`config.mk`:
```
export PLATFORM = ihp-sg13g2
export DESIGN_NAME = biker_collision_detector_flat
export DESIGN_NICKNAME = d
export VERILOG_FILES = /design/src/rtl/biker_collision_detector_pkg.sv /design/src/rtl/biker_collision_detector_if.sv /design/src/rtl/biker_collision_detector_frame_down_counter.sv /design/src/rtl/biker_collision_detector.sv /design/src/flat_wrapper.sv
export SDC_FILE = /design/constraint.sdc
export NUM_CORES = 1
export LEC_CHECK = 0
export BUFFER_PORTS_ARGS = -buffer_cell sg13g2_buf_2
export CAP_MARGIN = 40
export CORE_MARGIN = 24
export CORE_UTILIZATION = 40
export DETAILED_ROUTE_END_ITERATION = 10
export PLACE_DENSITY = 0.65
export SYNTH_ARGS = -nofsm -noshare
export SYNTH_HDL_FRONTEND = slang
export SYNTH_SLANG_ARGS = --single-unit
```
`constraint.sdc`:
```
create_clock -name clk -period 1.34 [get_ports clk]
set_clock_uncertainty 0.2 [all_clocks]
set_input_delay 0.067 -clock clk [delete_from_list [all_inputs] [get_ports clk]]
set_output_delay 0.067 -clock clk [all_outputs]
set_load 0.01 [all_outputs]
```
`src/rtl/biker_collision_detector_pkg.sv`:
```
// collision_pkg: shared types and constants for the biker collision detector.
// Holds the FSM state type, hit-edge encoding and counter width helper.
package collision_pkg;

  typedef enum logic {
    ARMED    = 1'b0,
    COOLDOWN = 1'b1
  } collision_state_t;

  typedef logic [3:0] hit_edge_t;

  localparam hit_edge_t EDGE_TOP    = 4'b1000;
  localparam hit_edge_t EDGE_LEFT   = 4'b0100;
  localparam hit_edge_t EDGE_RIGHT  = 4'b0010;
  localparam hit_edge_t EDGE_BOTTOM = 4'b0001;
  localparam hit_edge_t EDGE_ALL    =
    EDGE_TOP | EDGE_LEFT | EDGE_RIGHT | EDGE_BOTTOM;

  function automatic int cnt_w(input int n);
    return (n < 2) ? 1 : $clog2(n);
  endfunction

endpackage

```
`src/rtl/biker_collision_detector_if.sv`:
```
// biker_collision_detector_if: draw-layer inputs and game-logic outputs.
// master = draw layer / game logic side, slave = detector.
interface biker_collision_detector_if #(
  parameter int NUM_OBSTACLES = 4
);
  import collision_pkg::*;

  logic                     startOfFrame;
  logic                     bikerDrawingRequest;
  hit_edge_t                bikerHitEdgeCode;
  logic [NUM_OBSTACLES-1:0] obstacleDrawingRequest;
  logic                     collision;
  hit_edge_t                collisionEdgeCode;
  logic [NUM_OBSTACLES-1:0] collisionSource;
  logic                     cooldownActive;
  logic                     bikerVisible;

  modport master (
    output startOfFrame,
    output bikerDrawingRequest,
    output bikerHitEdgeCode,
    output obstacleDrawingRequest,
    input  collision,
    input  collisionEdgeCode,
    input  collisionSource,
    input  cooldownActive,
    input  bikerVisible
  );

  modport slave (
    input  startOfFrame,
    input  bikerDrawingRequest,
    input  bikerHitEdgeCode,
    input  obstacleDrawingRequest,
    output collision,
    output collisionEdgeCode,
    output collisionSource,
    output cooldownActive,
    output bikerVisible
  );

endinterface

```
`src/rtl/biker_collision_detector_frame_down_counter.sv`:
```
// frame_down_counter: loadable down-counter stepped once per enabled frame.
// Saturates at zero and flags it; load wins over decrement.
module frame_down_counter #(
  parameter int W = 1
) (
  input  logic         clk,
  input  logic         rst_n,
  input  logic         i_en,
  input  logic         i_load,
  input  logic [W-1:0] i_load_val,
  output logic         o_zero
);

  logic [W-1:0] r_cnt;

  always_ff @(posedge clk or negedge rst_n) begin
    if (!rst_n) begin
      r_cnt <= '0;
    end else if (i_load) begin
      r_cnt <= i_load_val;
    end else if (i_en && (r_cnt != '0)) begin
      r_cnt <= r_cnt - 1'b1;
    end
  end

  assign o_zero = (r_cnt == '0);

endmodule

```
`src/rtl/biker_collision_detector.sv`:
```
// biker_collision_detector: reports one overlap event per frame, then cooldown.
// Optional biker flicker during cooldown: define BIKER_COLLISION_FLICKER_EN.
module biker_collision_detector
  import collision_pkg::*;
#(
  parameter int NUM_OBSTACLES   = 4,
  parameter int COOLDOWN_FRAMES = 60,
  parameter int FLICKER_PERIOD  = 4
) (
  input logic clk,
  input logic resetN,
  biker_collision_detector_if.slave bus
);

  localparam int CW = cnt_w(COOLDOWN_FRAMES + 1);
  localparam logic [CW-1:0] CD_RELOAD =
    CW'((COOLDOWN_FRAMES > 0) ? COOLDOWN_FRAMES - 1 : 0);

  collision_state_t         r_state;
  collision_state_t         w_next;
  logic                     r_hit;
  logic                     r_collision;
  hit_edge_t                r_edge_acc;
  hit_edge_t                r_edge;
  logic [NUM_OBSTACLES-1:0] r_src_acc;
  logic [NUM_OBSTACLES-1:0] r_src;
  logic                     w_sof;
  logic                     w_overlap;
  logic                     w_report;
  logic                     w_enter_cd;
  logic                     w_cd_tick;
  logic                     w_cd_zero;
  logic                     w_acc_en;
  hit_edge_t                w_code;

  assign w_sof     = bus.startOfFrame;
  assign w_code    = bus.bikerHitEdgeCode & EDGE_ALL;
  assign w_overlap = bus.bikerDrawingRequest &&
                     (|bus.obstacleDrawingRequest);

  always_ff @(posedge clk or negedge resetN) begin
    if (!resetN) r_state <= ARMED;
    else         r_state <= w_next;
  end

  always_comb begin
    w_next = r_state;
    unique case (r_state)
      ARMED:
        if (w_sof && r_hit && (COOLDOWN_FRAMES > 0))
          w_next = COOLDOWN;
      COOLDOWN:
        if (w_sof && w_cd_zero)
          w_next = ARMED;
    endcase
  end

  always_comb begin
    w_report   = 1'b0;
    w_enter_cd = 1'b0;
    w_cd_tick  = 1'b0;
    unique case (r_state)
      ARMED: begin
        w_report   = w_sof && r_hit;
        w_enter_cd = (w_next == COOLDOWN);
      end
      COOLDOWN: w_cd_tick = w_sof;
    endcase
    // An overlap on a frame-start cycle belongs to the frame it opens
    w_acc_en = w_overlap && (w_next == ARMED);
  end

  frame_down_counter #(.W(CW)) u_cooldown (
    .clk       (clk),
    .rst_n     (resetN),
    .i_en      (w_cd_tick),
    .i_load    (w_enter_cd),
    .i_load_val(CD_RELOAD),
    .o_zero    (w_cd_zero)
  );

  always_ff @(posedge clk or negedge resetN) begin
    if (!resetN) begin
      r_hit      <= 1'b0;
      r_edge_acc <= '0;
      r_src_acc  <= '0;
    end else if (w_sof) begin
      r_hit      <= w_acc_en;
      r_edge_acc <= w_acc_en ? w_code : '0;
      r_src_acc  <= w_acc_en ? bus.obstacleDrawingRequest : '0;
    end else if (w_acc_en) begin
      r_hit      <= 1'b1;
      r_edge_acc <= r_edge_acc | w_code;
      r_src_acc  <= r_src_acc | bus.obstacleDrawingRequest;
    end
  end

  always_ff @(posedge clk or negedge resetN) begin
    if (!resetN) begin
      r_collision <= 1'b0;
      r_edge      <= '0;
      r_src       <= '0;
    end else begin
      r_collision <= w_report;
      if (w_report) begin
        r_edge <= r_edge_acc;
        r_src  <= r_src_acc;
      end
    end
  end

  assign bus.collision         = r_collision;
  assign bus.collisionEdgeCode = r_edge;
  assign bus.collisionSource   = r_src;
  assign bus.cooldownActive    = (r_state == COOLDOWN);

`ifdef BIKER_COLLISION_FLICKER_EN
  localparam int FW = cnt_w(FLICKER_PERIOD);
  localparam logic [FW-1:0] FL_RELOAD = FW'(FLICKER_PERIOD - 1);

  logic r_visible;
  logic w_fl_tick;
  logic w_fl_zero;

  assign w_fl_tick = w_cd_tick && (w_next == COOLDOWN);

  frame_down_counter #(.W(FW)) u_flicker (
    .clk       (clk),
    .rst_n     (resetN),
    .i_en      (w_fl_tick),
    .i_load    (w_enter_cd || (w_fl_tick && w_fl_zero)),
    .i_load_val(FL_RELOAD),
    .o_zero    (w_fl_zero)
  );

  always_ff @(posedge clk or negedge resetN) begin
    if (!resetN)                   r_visible <= 1'b1;
    else if (w_enter_cd)           r_visible <= 1'b0;
    else if (w_next == ARMED)      r_visible <= 1'b1;
    else if (w_fl_tick && w_fl_zero) r_visible <= ~r_visible;
  end

  assign bus.bikerVisible = r_visible;
`else
  assign bus.bikerVisible = (FLICKER_PERIOD > 0) || 1'b1;
`endif

endmodule

```
`src/flat_wrapper.sv`:
```
// flat-port wrapper written by rule: the top's interface ports become plain ports
module biker_collision_detector_flat import collision_pkg::*;
#(
  parameter int NUM_OBSTACLES   = 4,
  parameter int COOLDOWN_FRAMES = 60,
  parameter int FLICKER_PERIOD  = 4
)
  (clk, resetN, bus_startOfFrame, bus_bikerDrawingRequest, bus_bikerHitEdgeCode, bus_obstacleDrawingRequest, bus_collision, bus_collisionEdgeCode, bus_collisionSource, bus_cooldownActive, bus_bikerVisible);
  biker_collision_detector_if #(.NUM_OBSTACLES(NUM_OBSTACLES)) bus_i ();
  input logic clk;
  input logic resetN;
  input wire logic [$bits(bus_i.startOfFrame)-1:0] bus_startOfFrame;
  input wire logic [$bits(bus_i.bikerDrawingRequest)-1:0] bus_bikerDrawingRequest;
  input wire logic [$bits(bus_i.bikerHitEdgeCode)-1:0] bus_bikerHitEdgeCode;
  input wire logic [$bits(bus_i.obstacleDrawingRequest)-1:0] bus_obstacleDrawingRequest;
  output wire logic [$bits(bus_i.collision)-1:0] bus_collision;
  output wire logic [$bits(bus_i.collisionEdgeCode)-1:0] bus_collisionEdgeCode;
  output wire logic [$bits(bus_i.collisionSource)-1:0] bus_collisionSource;
  output wire logic [$bits(bus_i.cooldownActive)-1:0] bus_cooldownActive;
  output wire logic [$bits(bus_i.bikerVisible)-1:0] bus_bikerVisible;
  assign bus_i.startOfFrame = bus_startOfFrame;
  assign bus_i.bikerDrawingRequest = bus_bikerDrawingRequest;
  assign bus_i.bikerHitEdgeCode = bus_bikerHitEdgeCode;
  assign bus_i.obstacleDrawingRequest = bus_obstacleDrawingRequest;
  assign bus_collision = bus_i.collision;
  assign bus_collisionEdgeCode = bus_i.collisionEdgeCode;
  assign bus_collisionSource = bus_i.collisionSource;
  assign bus_cooldownActive = bus_i.cooldownActive;
  assign bus_bikerVisible = bus_i.bikerVisible;
  biker_collision_detector #(.NUM_OBSTACLES(NUM_OBSTACLES), .COOLDOWN_FRAMES(COOLDOWN_FRAMES), .FLICKER_PERIOD(FLICKER_PERIOD)) u_core (.clk(clk), .resetN(resetN), .bus(bus_i));
endmodule
```
==> results.md, run 1 <==
* TNS Setup at 0 ps
* Antenna violations before repair at 0
* CTS tree: done
* Clock buffer depth at 2
* ANT cells at 0
* Switching share of total power at 20.6%
* Nets at 155
* H-tree depth at 2
* Hold EP: u_core.r_src_acc[0]
* PortBufs at 21
* CP cell instances: dlygate4sd3_1 > buf_2 > nand2_1 > or4_2 > mux2_1 > nand2_1
* Vias in the first global route at around 860
* Area occupied by multi-input gates at 657 µm²
* Synthesized area at 1960 µm²
* Share of layout cells above drive strength 1 at 20.8%
* Via density at 5.62
* Worst slew margin at between 80 and 90%
* Top Ports at 23
* Share of the synthesized area in the top cell type at ~63%
* Reg2reg start: u_core.u_cooldown.r_cnt[5]
* Crit path required time at around 1200 ps
* R2r setup slk at 120 ps
* Antenna viol nets, final at 0
* Die width at 118 µm
* Metal3 WL at 1490 µm
* Startpoint Class: input port
* Sw Pwr at 0.000448 W
* Tap Cells at 0
* Period utilization at 95.0%
* P_int at 0.00172 W
* P&R area growth vs syn at 27.9%
* Net Count, Synth at 108
* Max incr delay on CP at 340 ps
* Post-DP HPWL at 2560 µm
* Seq. cell area at 1220 µm²
* CP dominant cell by count: nand2_1
* Min cycle time layout at approximately 1300 ps
* Peak supply drop at about 4300 µV
* Synth top cells by count: 25 x dfrbpq_1, 10 x nand2_1, 9 x mux2_1, 9 x nand2b_1, 8 x o21ai_1
* Initial Utilization at 43.7%
* Vias at roughly 800
* Power share of the combinational group at 18.9%
* RSZ-0062 raised after global routing: false
* Global-route wire length before repair at between 5000 and 6000 µm
* Crit Path Class: in2reg
* Die Ht at 118 µm
* Clock share of power at roughly 14%
* Core area at 4470 µm²
* CP Max Fanout at 8
* Sink Count at 25
* Worst path arrival time at 1150 ps
* DRC violation count after routing at 0
* Hold path depth at 2
* Routed length on Metal2 at 1900 µm
* F_max at 786 MHz
* Routed wire length at around 3500 µm
* Part of the Yosys area used for sequential elements at 62.6%
* Status: finished clean
* Worst skew pair latency at roughly 190 ps
* Critical Path End Type: flip-flop
* Yosys top cell by area: dfrbpq_1
* Max-slew violation count at 0
* # setup viols final at 0
* Ys Warns at 1
* WL/cell at 24.5 µm
* Reg-to-reg endpoint: u_core.r_src_acc[3]
* Fin. Hold Viols at 0
* Tot Pwr at 0.00217 W
* Synth Register Bits at 25
* Clk slew on worst S/H paths at approximately 50 ps
* Leakage Power at 143 nW
* Hold Path Origin: u_core.r_src_acc[0]
* Top FF cell, synth: dfrbpq_1
* Clk root buf: buf_4
* Max-fanout violation count at 0
* Wire length on Metal4 at 135 µm
* Max Cap Violations at 0
* GP Congestion at 0.489
* FP Rows at 17
* Detailed Routing Iterations Pass 1 at 4
* Synth top area cells: dfrbpq_1 63%, mux2_1 8.3%, nand2b_1 4.2%
* Hold WC Path Type: reg2reg
* Drt initial violations at 56
* Synth Area per Inst at ~20 µm²
* Pwr dens at 868 nW/µm²
* Die footprint at 13900 µm²
* CTS Buf Count at 5
* Largest net degree at the start of global routing at 9
* Gr usage total at 3.72%
* Post-synthesis cell type count at 23
* Reg2reg path depth at 4
* CP max-delay cell: dlygate4sd3_1
* Post-Synthesis Cells at 96
* Most common cell in the netlist: dfrbpq_1
* Share of power burned in registers at around 67%
* Worst slew pin tran at 255 ps
* FILL cells at 225
* Total grt overflow at 0
[cell usage in the layout, fill, tap and decap left out]
master | synthesis | layout
nor3_1 | 1 | 1
dfrbpq_1 | 25 | 25
o21ai_1 | 8 | 8
buf_4 | 1 | 5
nand4_1 | 1 | 1
nand2b_1 | 9 | 9
inv_1 | 4 | 7
or2_1 | 2 | 2
buf_1 | 3 | 8
mux2_1 | 9 | 9
tiehi | 1 | 1
nor4_1 | 2 | 2
buf_2 | 1 | 22
nor4_2 | 1 | 1
nand2_1 | 10 | 10
a21oi_2 | 1 | 1
nand3_1 | 1 | 1
nor2b_1 | 4 | 4
or4_2 | 1 | 1
dlygate4sd3_1 | 0 | 15
a21oi_1 | 3 | 3
and2_1 | 1 | 1
a21o_1 | 4 | 4
nor2_1 | 3 | 3
[metal layers]
metal / up-vias / GRT usage, % / part of all wire, %
Metal1: 439 / - / -
Metal2: 346 / 9.70 / 54
Metal3: 22 / 5.50 / 42
Metal4: 2 / 0.201 / 3.8
Metal5: - / 0 / 0.085
[power groups by stage]
stage / sequential [W] / clock, W / combinational [W]
floorplan: 0.00147 / 0 / 0.000226
global placement: 0.00147 / 0 / 0.000373
detailed placement: 0.00147 / 0 / 0.000386
CTS: 0.00146 / 0.000316 / 0.000414
global route: 0.00148 / 0.000348 / 0.000463
finish: 0.00146 / 0.000303 / 0.000411
[state kept, by name, summed over array words and instances, names as in the netlist]
name	count
u_core.bus.collision	1
u_core.bus.collisionSource	4
u_core.r_src_acc	4
u_core.bus.collisionEdgeCode	4
u_core.bus.cooldownActive	1
u_core.r_edge_acc	4
u_core.r_hit	1
u_core.u_cooldown.r_cnt	6
[worst max-delay path by stage]
stage | start | to | depth (start not counted)
2_1_floorplan | u_core.u_cooldown.r_cnt[2] | u_core.r_src_acc[0] | 5
4_1_cts | bus_startOfFrame | u_core.u_cooldown.r_cnt[4] | 6
5_1_grt | bus_startOfFrame | u_core.u_cooldown.r_cnt[3] | 6
6_report | bus_startOfFrame | u_core.u_cooldown.r_cnt[4] | 6
3_3_place_gp | u_core.u_cooldown.r_cnt[2] | u_core.r_edge_acc[2] | 4
3_5_place_dp | u_core.u_cooldown.r_cnt[2] | u_core.r_edge_acc[2] | 4
[worst max-delay path: cells and delay by family]
kind | cells | cell delay, ps
simple gates | 3 | 480
buf+inv | 2 | 460
mux | 1 | 150
[per-stage QoR]
step           std cells  hold WS, ps  worst slack [ps]  area [µm²]  utilization [%]
6_report             144         99.1              67.5        2500             55.9
5_1_grt              144          133              8.73        2500             55.9
4_1_cts              142         96.7              72.5        2490             55.6
3_5_place_dp         119         47.5               101        2150             48.2
3_3_place_gp         119         47.7               152        2150             48.2
2_1_floorplan         96        -36.0               204        1960                -
[layout make-up]
cell class	instances	share of cell area (%)
sequential	25	48.9
clock inverter	3	0.653
clock buffer	5	2.90
inverter	4	0.870
multi-input combinational	61	26.3
tie	1	0.290
timing repair buffer	45	20.1
[cell families after synthesis]
logic type | count (synthesis) | share of synthesized area (%)
flops | 25 | 62.6
simple gates | 36 | 16.8
buf+inv | 9 | 3.43
mux | 9 | 8.35
other cells | 1 | 0.371
compound gates | 16 | 8.44
[timing repair]
item,CTS,global route
endpoints found under the setup margin,0,8
hold endpoints to repair,13,0
setup buffers,0,2
gates resized for setup,0,0
hold buffers,15,0
Note: power is estimated with default switching activity, not from simulation.
==> run 2, diff against run 1 <==
--- a/config.mk
+++ b/config.mk
@@ -5,11 +5,13 @@
 export SDC_FILE = /design/constraint.sdc
 export NUM_CORES = 1
 export LEC_CHECK = 0
+export ABC_AREA = 1
 export BUFFER_PORTS_ARGS = -buffer_cell sg13g2_buf_2
 export CAP_MARGIN = 40
 export CORE_MARGIN = 24
 export CORE_UTILIZATION = 40
 export DETAILED_ROUTE_END_ITERATION = 10
+export GPL_TIMING_DRIVEN = 0
 export PLACE_DENSITY = 0.65
 export SYNTH_ARGS = -nofsm -noshare
 export SYNTH_HDL_FRONTEND = slang
==> results.md, run 2 <==
* ANT cells at 0 (unchanged)
* Worst skew pair latency at 190 ps (about the same)
* CTS Buf Count at 5 (unchanged)
* Synthesized area at 1980 µm² (was 1960 µm²)
* Top FF cell, synth: dfrbpq_1 (unchanged)
* Synth Area per Inst at 19.1 µm² (was 20.4 µm²)
* Max incr delay on CP at 390 ps (was 340 ps)
* FILL cells at 233 (was 225)
* Design area at 2550 µm² (was 2500 µm²)
* FP Rows at 17 (unchanged)
* Total grt overflow at 0 (unchanged)
* Post-DP HPWL at 2690 µm (was 2560 µm)
* Net Count, Synth at 116 (was 108)
* Drt initial violations at 50 (was 56)
* Routed wire length at 3710 µm (was 3530 µm)
* Share of the synthesized area in the top cell type at 61.8% (was 62.6%)
* Via density at 5.75 (was 5.62)
* TNS Setup at 0 ps (unchanged)
* Startpoint Class: flip-flop (was input port)
* RSZ-0062 raised after global routing: false (unchanged)
* CTS tree: done (unchanged)
* P&R area growth vs syn at 28.4% (was 27.9%)
* Hold path depth at 4 (was 2)
* Worst path arrival time at 1120 ps (was 1150 ps)
* Area occupied by multi-input gates at 675 µm² (was 657 µm²)
* Post-Synthesis Cells at 104 (was 96)
* Leakage Power at 140 nW (was 143 nW)
* CP max-delay cell: dlygate4sd3_1 (unchanged)
* Non-Filler Instances at 154 (was 144)
* Clock buffer depth at 2 (unchanged)
* Peak supply drop at 5690 µV (was 4260 µV)
* Largest register FFs at 6 (unchanged)
* Global-route wire length before repair at 6000 µm (was 5560 µm)
* CP Max Fanout at 4 (was 8)
* Part of the Yosys area used for sequential elements at 61.8% (was 62.6%)
* Reg2reg path depth at 5 (was 4)
* Tot Pwr at 0.00240 W (was 0.00217 W)
* Core area at 4500 µm² (was 4470 µm²)
* Synth top area cells: dfrbpq_1 62%, nand2_1 7.7%, mux2_1 7.3% (was dfrbpq_1 63%, mux2_1 8.3%, nand2b_1 4.2%)
* Max-slew violation count at 0 (unchanged)
* Worst slew pin tran at 229 ps (was 255 ps)
* Share of layout cells above drive strength 1 at 25.3% (was 20.8%)
* Most common cell in the netlist: dfrbpq_1 (unchanged)
* Status: finished clean (unchanged)
* Hold WC Path Type: in2reg (was reg2reg)
* Biggest register: u_core.u_cooldown.r_cnt (unchanged)
* Detailed Routing Iterations Pass 1 at 4 (unchanged)
* Antenna viol nets, final at 0 (unchanged)
* Yosys top cell by area: dfrbpq_1 (unchanged)
* # setup viols final at 0 (unchanged)
* Crit path required time at 1210 ps (was 1220 ps)
* Die Ht at 118 µm (about the same)
* Ys Warns at 1 (unchanged)
* Sink Count at 25 (unchanged)
* Clk slew on worst S/H paths at 50 ps (about the same)
* Max-fanout violation count at 0 (unchanged)
* Most frequent cells in the layout: 25 x dfrbpq_1, 24 x buf_2, 21 x nand2_1, 13 x inv_1, 13 x dlygate4sd3_1 (was 25 x dfrbpq_1, 22 x buf_2, 15 x dlygate4sd3_1, 10 x nand2_1)
* CP cell instances: nand2_2 > inv_1 > dlygate4sd3_1 > nand4_1 > o21ai_1 (was dlygate4sd3_1 > buf_2 > nand2_1 > or4_2 > mux2_1 > nand2_1)
* Die width at 118 µm (about the same)
* H-tree depth at 2 (unchanged)
* Commonest non-fill, non-tap cell in the layout: dfrbpq_1 (unchanged)
* Period utilization at 93.3% (was 95.0%)
* DP Cell Count at 132 (was 119)
* Initial Utilization at 44.0% (was 43.7%)
* Seq. cell area at 1220 µm² (unchanged)
* Min cycle time layout at 1250 ps (was 1270 ps)
* Post-route core utilization at 56.5% (was 55.9%)
* PortBufs at 21 (unchanged)
* Top Ports at 23 (unchanged)
* Fin. Hold Viols at 0 (unchanged)
* DRC violation count after routing at 0 (unchanged)
* Post-CTS Setup Inserts at 0 (unchanged)
* Synth Register Bits at 25 (unchanged)
* Post-synthesis cell type count at 21 (was 23)
* Largest net degree at the start of global routing at 9 (unchanged)
* Max Cap Violations at 0 (unchanged)
* Crit Path Class: reg2reg (was in2reg)
* Critical Path End Type: flip-flop (unchanged)
* Pwr dens at 942 nW/µm² (was 868 nW/µm²)
* Vias at 885 (was 809)
* Vias in the first global route at 927 (was 861)
* F_max at 800 MHz (was 786 MHz)
* Synth top cells by count: 25 x dfrbpq_1, 21 x nand2_1, 10 x inv_1, 10 x nand3_1, 8 x mux2_1 (was 25 x dfrbpq_1, 10 x nand2_1, 9 x mux2_1, 9 x nand2b_1, 8 x o21ai_1)
* Tap Cells at 0 (unchanged)
* Clk root buf: buf_4 (unchanged)
* Worst slew margin at 90.9% (was 89.8%)
* Post-placement cell area at 2220 µm² (was 2150 µm²)
* GP Congestion at 0.480 (was 0.489)
* Die footprint at 14000 µm² (was 13900 µm²)
* Nets at 165 (was 155)
* WL/cell at 24.1 µm (was 24.5 µm)
* Antenna violations before repair at 0 (unchanged)
* Gr usage total at 3.94% (was 3.72%)
run 2: cell count changes in the layout (fill, tap and decap cells not counted), moves of 3 or more:
cell / before / now
nand2_2: 0 / 4
nand2_1: 10 / 21
nand3_1: 1 / 10
nand2b_1: 9 / 1
buf_1: 8 / 5
inv_1: 7 / 13
a21o_1: 4 / 0
nor2b_1: 4 / 1
run 2: metrics by stage:
| stage | setup WS [ps] | hold slack (ps) |
|---|---|---|
| after floorplan | 325 | -52.1 |
| after global placement | 245 | 36.9 |
| after detailed placement | 84.9 | 39.2 |
| after CTS | 4.08 | 23.3 |
| after global routing | 18.1 | 52.1 |
| final | 90.4 | 23.4 |
run 2: power breakdown:
part           internal, W  switching (W)  total (W)
Sequential         0.00141       0.000108    0.00152
Combinational     0.000285       0.000289   0.000573
Clock             0.000145       0.000163   0.000308
run 2: critical path: cells and delay by family (launching register included):
family / cells / cell delay (ps)
AO/OA/AOI/OAI: 1 / 50
buffers and inverters: 2 / 460
flip-flops: 1 / 230
AND/OR/NAND/NOR: 2 / 190
run 2: layer usage:
layer	vias to the layer above	part of all wire [%]	wire length, µm	track usage (%)
Metal1	459	-	-	-
Metal2	402	54	2010	10.1
Metal3	24	43	1590	6.14
Metal4	0	2.9	107	0
Metal5	-	0	0	0
run 2: repair_timing:
item	in CTS	in global routing
hold buffers	14	0
endpoints found under the setup margin	0	20
hold endpoints to repair	14	0
gates resized for setup	0	4
run 2: worst paths after layout:
| kind | from | to | slack, ps |
|---|---|---|---|
| hold / removal | bus_startOfFrame | u_core.bus.collisionEdgeCode[0] | 20 |
| setup / recovery | u_core.bus.cooldownActive | u_core.u_cooldown.r_cnt[2] | 90 |
| min in group asynchronous | resetN | u_core.r_src_acc[1] | 320 |
| max in group asynchronous | resetN | u_core.bus.collision | 140 |
| setup reg to reg | u_core.bus.cooldownActive | u_core.u_cooldown.r_cnt[2] | 90 |
| hold reg to reg | u_core.r_src_acc[2] | u_core.r_src_acc[2] | 100 |
run 2: logic make-up after synthesis:
group | synth area share (%)
flops | 61.8
xor+xnor | 0.732
simple gates | 20.7
other cells | 0.366
mux | 7.32
buf+inv | 3.84
compound gates | 5.31
run 2: cell type report:
type,instances,share of cell area [%]
clock inverters,3,0.641
flip-flops and latches,25,48.1
tie cells,1,0.285
plain buffers,2,0.855
inverters,10,2.14
repair buffers,42,18.6
multi-input cells,66,26.5
clock buffers,5,2.85
==> run 3, diff against run 2 <==
--- a/config.mk
+++ b/config.mk
@@ -13,6 +13,7 @@
 export DETAILED_ROUTE_END_ITERATION = 10
 export GPL_TIMING_DRIVEN = 0
 export PLACE_DENSITY = 0.65
+export REMOVE_ABC_BUFFERS = 1
 export SYNTH_ARGS = -nofsm -noshare
 export SYNTH_HDL_FRONTEND = slang
 export SYNTH_SLANG_ARGS = --single-unit
==> results.md, run 3 (same netlist as run 2, synthesis figures left out) <==
* PortBufs at 21 (unchanged)
* Max Cap Violations at 0 (unchanged)
* Drt initial violations at 42 (was 50)
* CTS Buf Count at 5 (unchanged)
* Max-slew violation count at 0 (unchanged)
* P&R area growth vs syn at 26.7% (was 28.4%)
* TNS Setup at 0 ps (unchanged)
* Worst skew pair latency at 190 ps (about the same)
* CP dominant cell by count: nand2_1
* Initial Utilization at 44.0% (unchanged)
* Peak supply drop at 5900 µV (was 5690 µV)
* Detailed Routing Iterations Pass 1 at 4 (unchanged)
* CTS tree: done (unchanged)
* Hold WC Path Type: in2async (was in2reg)
* CP Max Fanout at 8 (was 4)
* FP Rows at 17 (unchanged)
* CP cell instances: nand2_1 > nor2_2 > buf_1 > inv_1 > nand3b_1 > nand2_1 > o21ai_1 (was nand2_2 > inv_1 > dlygate4sd3_1 > nand4_1 > o21ai_1)
* Tap Cells at 0 (unchanged)
* Gr usage total at 3.75% (was 3.94%)
* GP Congestion at 0.477 (was 0.480)
* Clock buffer depth at 2 (unchanged)
* Nets at 163 (was 165)
* Commonest non-fill, non-tap cell in the layout: dfrbpq_1 (unchanged)
* Die footprint at 14000 µm² (unchanged)
* Global-route wire length before repair at 5670 µm (was 6000 µm)
* Post-DP HPWL at 2680 µm (was 2690 µm)
* Min cycle time layout at 1260 ps (was 1250 ps)
* Top Ports at 23 (unchanged)
* Via density at 5.72 (was 5.75)
* F_max at 793 MHz (was 800 MHz)
* RSZ-0062 raised after global routing: false (unchanged)
* Leakage Power at 141 nW (was 140 nW)
* Status: finished clean (unchanged)
* Largest register FFs at 6 (unchanged)
* H-tree depth at 2 (unchanged)
* Vias at 870 (was 885)
* Vias in the first global route at 877 (was 927)
* Crit path required time at 1210 ps (about the same)
* Max incr delay on CP at 230 ps (was 390 ps)
* Biggest register: u_core.u_cooldown.r_cnt (unchanged)
* Antenna viol nets, final at 0 (unchanged)
* DRC violation count after routing at 0 (unchanged)
* Family with the most delay on the worst path: buffers and inverters (unchanged)
* Post-route core utilization at 55.8% (was 56.5%)
* Worst slew margin at 90.6% (was 90.9%)
* Pwr dens at 952 nW/µm² (was 942 nW/µm²)
* Sink Count at 25 (unchanged)
* Share of layout cells above drive strength 1 at 23.7% (was 25.3%)
* Post-CTS Setup Inserts at 0 (unchanged)
* Worst path arrival time at 1130 ps (was 1120 ps)
* Clk root buf: buf_4 (unchanged)
* Period utilization at 94.2% (was 93.3%)
* Crit Path Class: reg2reg (unchanged)
* # setup viols final at 0 (unchanged)
* Die Ht at 118 µm (unchanged)
* Routed wire length at 3760 µm (was 3710 µm)
* Fin. Hold Viols at 0 (unchanged)
* Die width at 118 µm (unchanged)
* WL/cell at 24.7 µm (was 24.1 µm)
* Most frequent cells in the layout: 25 x dfrbpq_1, 22 x buf_2, 21 x nand2_1, 13 x inv_1, 13 x dlygate4sd3_1 (was 25 x dfrbpq_1, 24 x buf_2, 21 x nand2_1, 13 x inv_1, 13 x dlygate4sd3_1)
* Core area at 4500 µm² (unchanged)
* Worst slew pin tran at 236 ps (was 229 ps)
* Buf+Inv Stages, Crit Path at 2 (unchanged)
* Largest net degree at the start of global routing at 9 (unchanged)
* Clk slew on worst S/H paths at 50 ps (about the same)
* Startpoint Class: flip-flop (unchanged)
* Antenna violations before repair at 0 (unchanged)
* Max-fanout violation count at 0 (unchanged)
* Total grt overflow at 0 (unchanged)
* CP max-delay cell: buf_1 (was dlygate4sd3_1)
* Critical Path End Type: flip-flop (unchanged)
* ANT cells at 0 (unchanged)
* Final hold slack at 1.15 ps (was 23.4 ps)
==> run 3: cell types whose count changed in the layout (fill, tap and decap cells not counted), sizes merged <==
| cell | previous run | this run |
|---|---|---|
| buf | 35 | 34 |
| dlygate4sd2 | 1 | 0 |
==> run 3: final timing paths <==
kind / from / to / slack, ps / cells after the start
worst max-delay path: u_core.r_hit / u_core.u_cooldown.r_cnt[3] / 80 / 7
worst min-delay path: resetN / u_core.r_hit / 1 / 2
worst max register to register: u_core.r_hit / u_core.u_cooldown.r_cnt[3] / 80 / 7
worst min register to register: u_core.r_edge_acc[2] / u_core.r_edge_acc[2] / 100 / 2
max in group asynchronous: resetN / u_core.bus.collisionEdgeCode[3] / 630 / 3
min in group clk: bus_startOfFrame / u_core.u_cooldown.r_cnt[0] / 40 / 5
==> run 3: routing by layer <==
metal,vias up,global-route usage (%),wire length (µm)
Metal1,459,-,-
Metal5,-,0,0
Metal3,22,5.50,1540
Metal4,0,0,80
Metal2,389,10.0,2140
==> run 3: layout make-up <==
type | count | area (µm²)
clock inverters | 3 | 16.3
fillers | 242 | 1990
clock buffers | 5 | 72.6
flip-flops and latches | 25 | 1220
tie cells | 1 | 7.26
inverters | 10 | 54.4
multi-input cells | 66 | 675
repair buffers | 42 | 463
==> run 3: worst reg2reg max path, stage by stage (launching register included) <==
cell and delay (ps):
dfrbpq_1 190, nand2_1 100, nor2_2 100, buf_1 230, inv_1 150, nand3b_1 80
nand2_1 60, o21ai_1 40
==> run 3: timing repair <==
item	in CTS	in global routing
gates resized for setup	0	1
endpoints found under the setup margin	0	2
hold buffers	13	0
hold endpoints to repair	12	0
==> run 3: per-stage QoR <==
stage / power (W) / worst slack (ps) / area (µm²) / cells
after floorplan: 0.00184 / 291 / 1960 / 102
after global placement: 0.00202 / 152 / 2150 / 123
after detailed placement: 0.00207 / 95.8 / 2210 / 131
after CTS: 0.00241 / 97.3 / 2510 / 152
after global routing: 0.00251 / 6.27 / 2510 / 152
final: 0.00239 / 78.3 / 2510 / 152
==> run 3: report_power, final <==
part / internal, W / switching (W)
Clock: 0.000144 / 0.000154
Combinational: 0.000286 / 0.000290
Sequential: 0.00141 / 0.000109
Total: 0.00184 / 0.000553
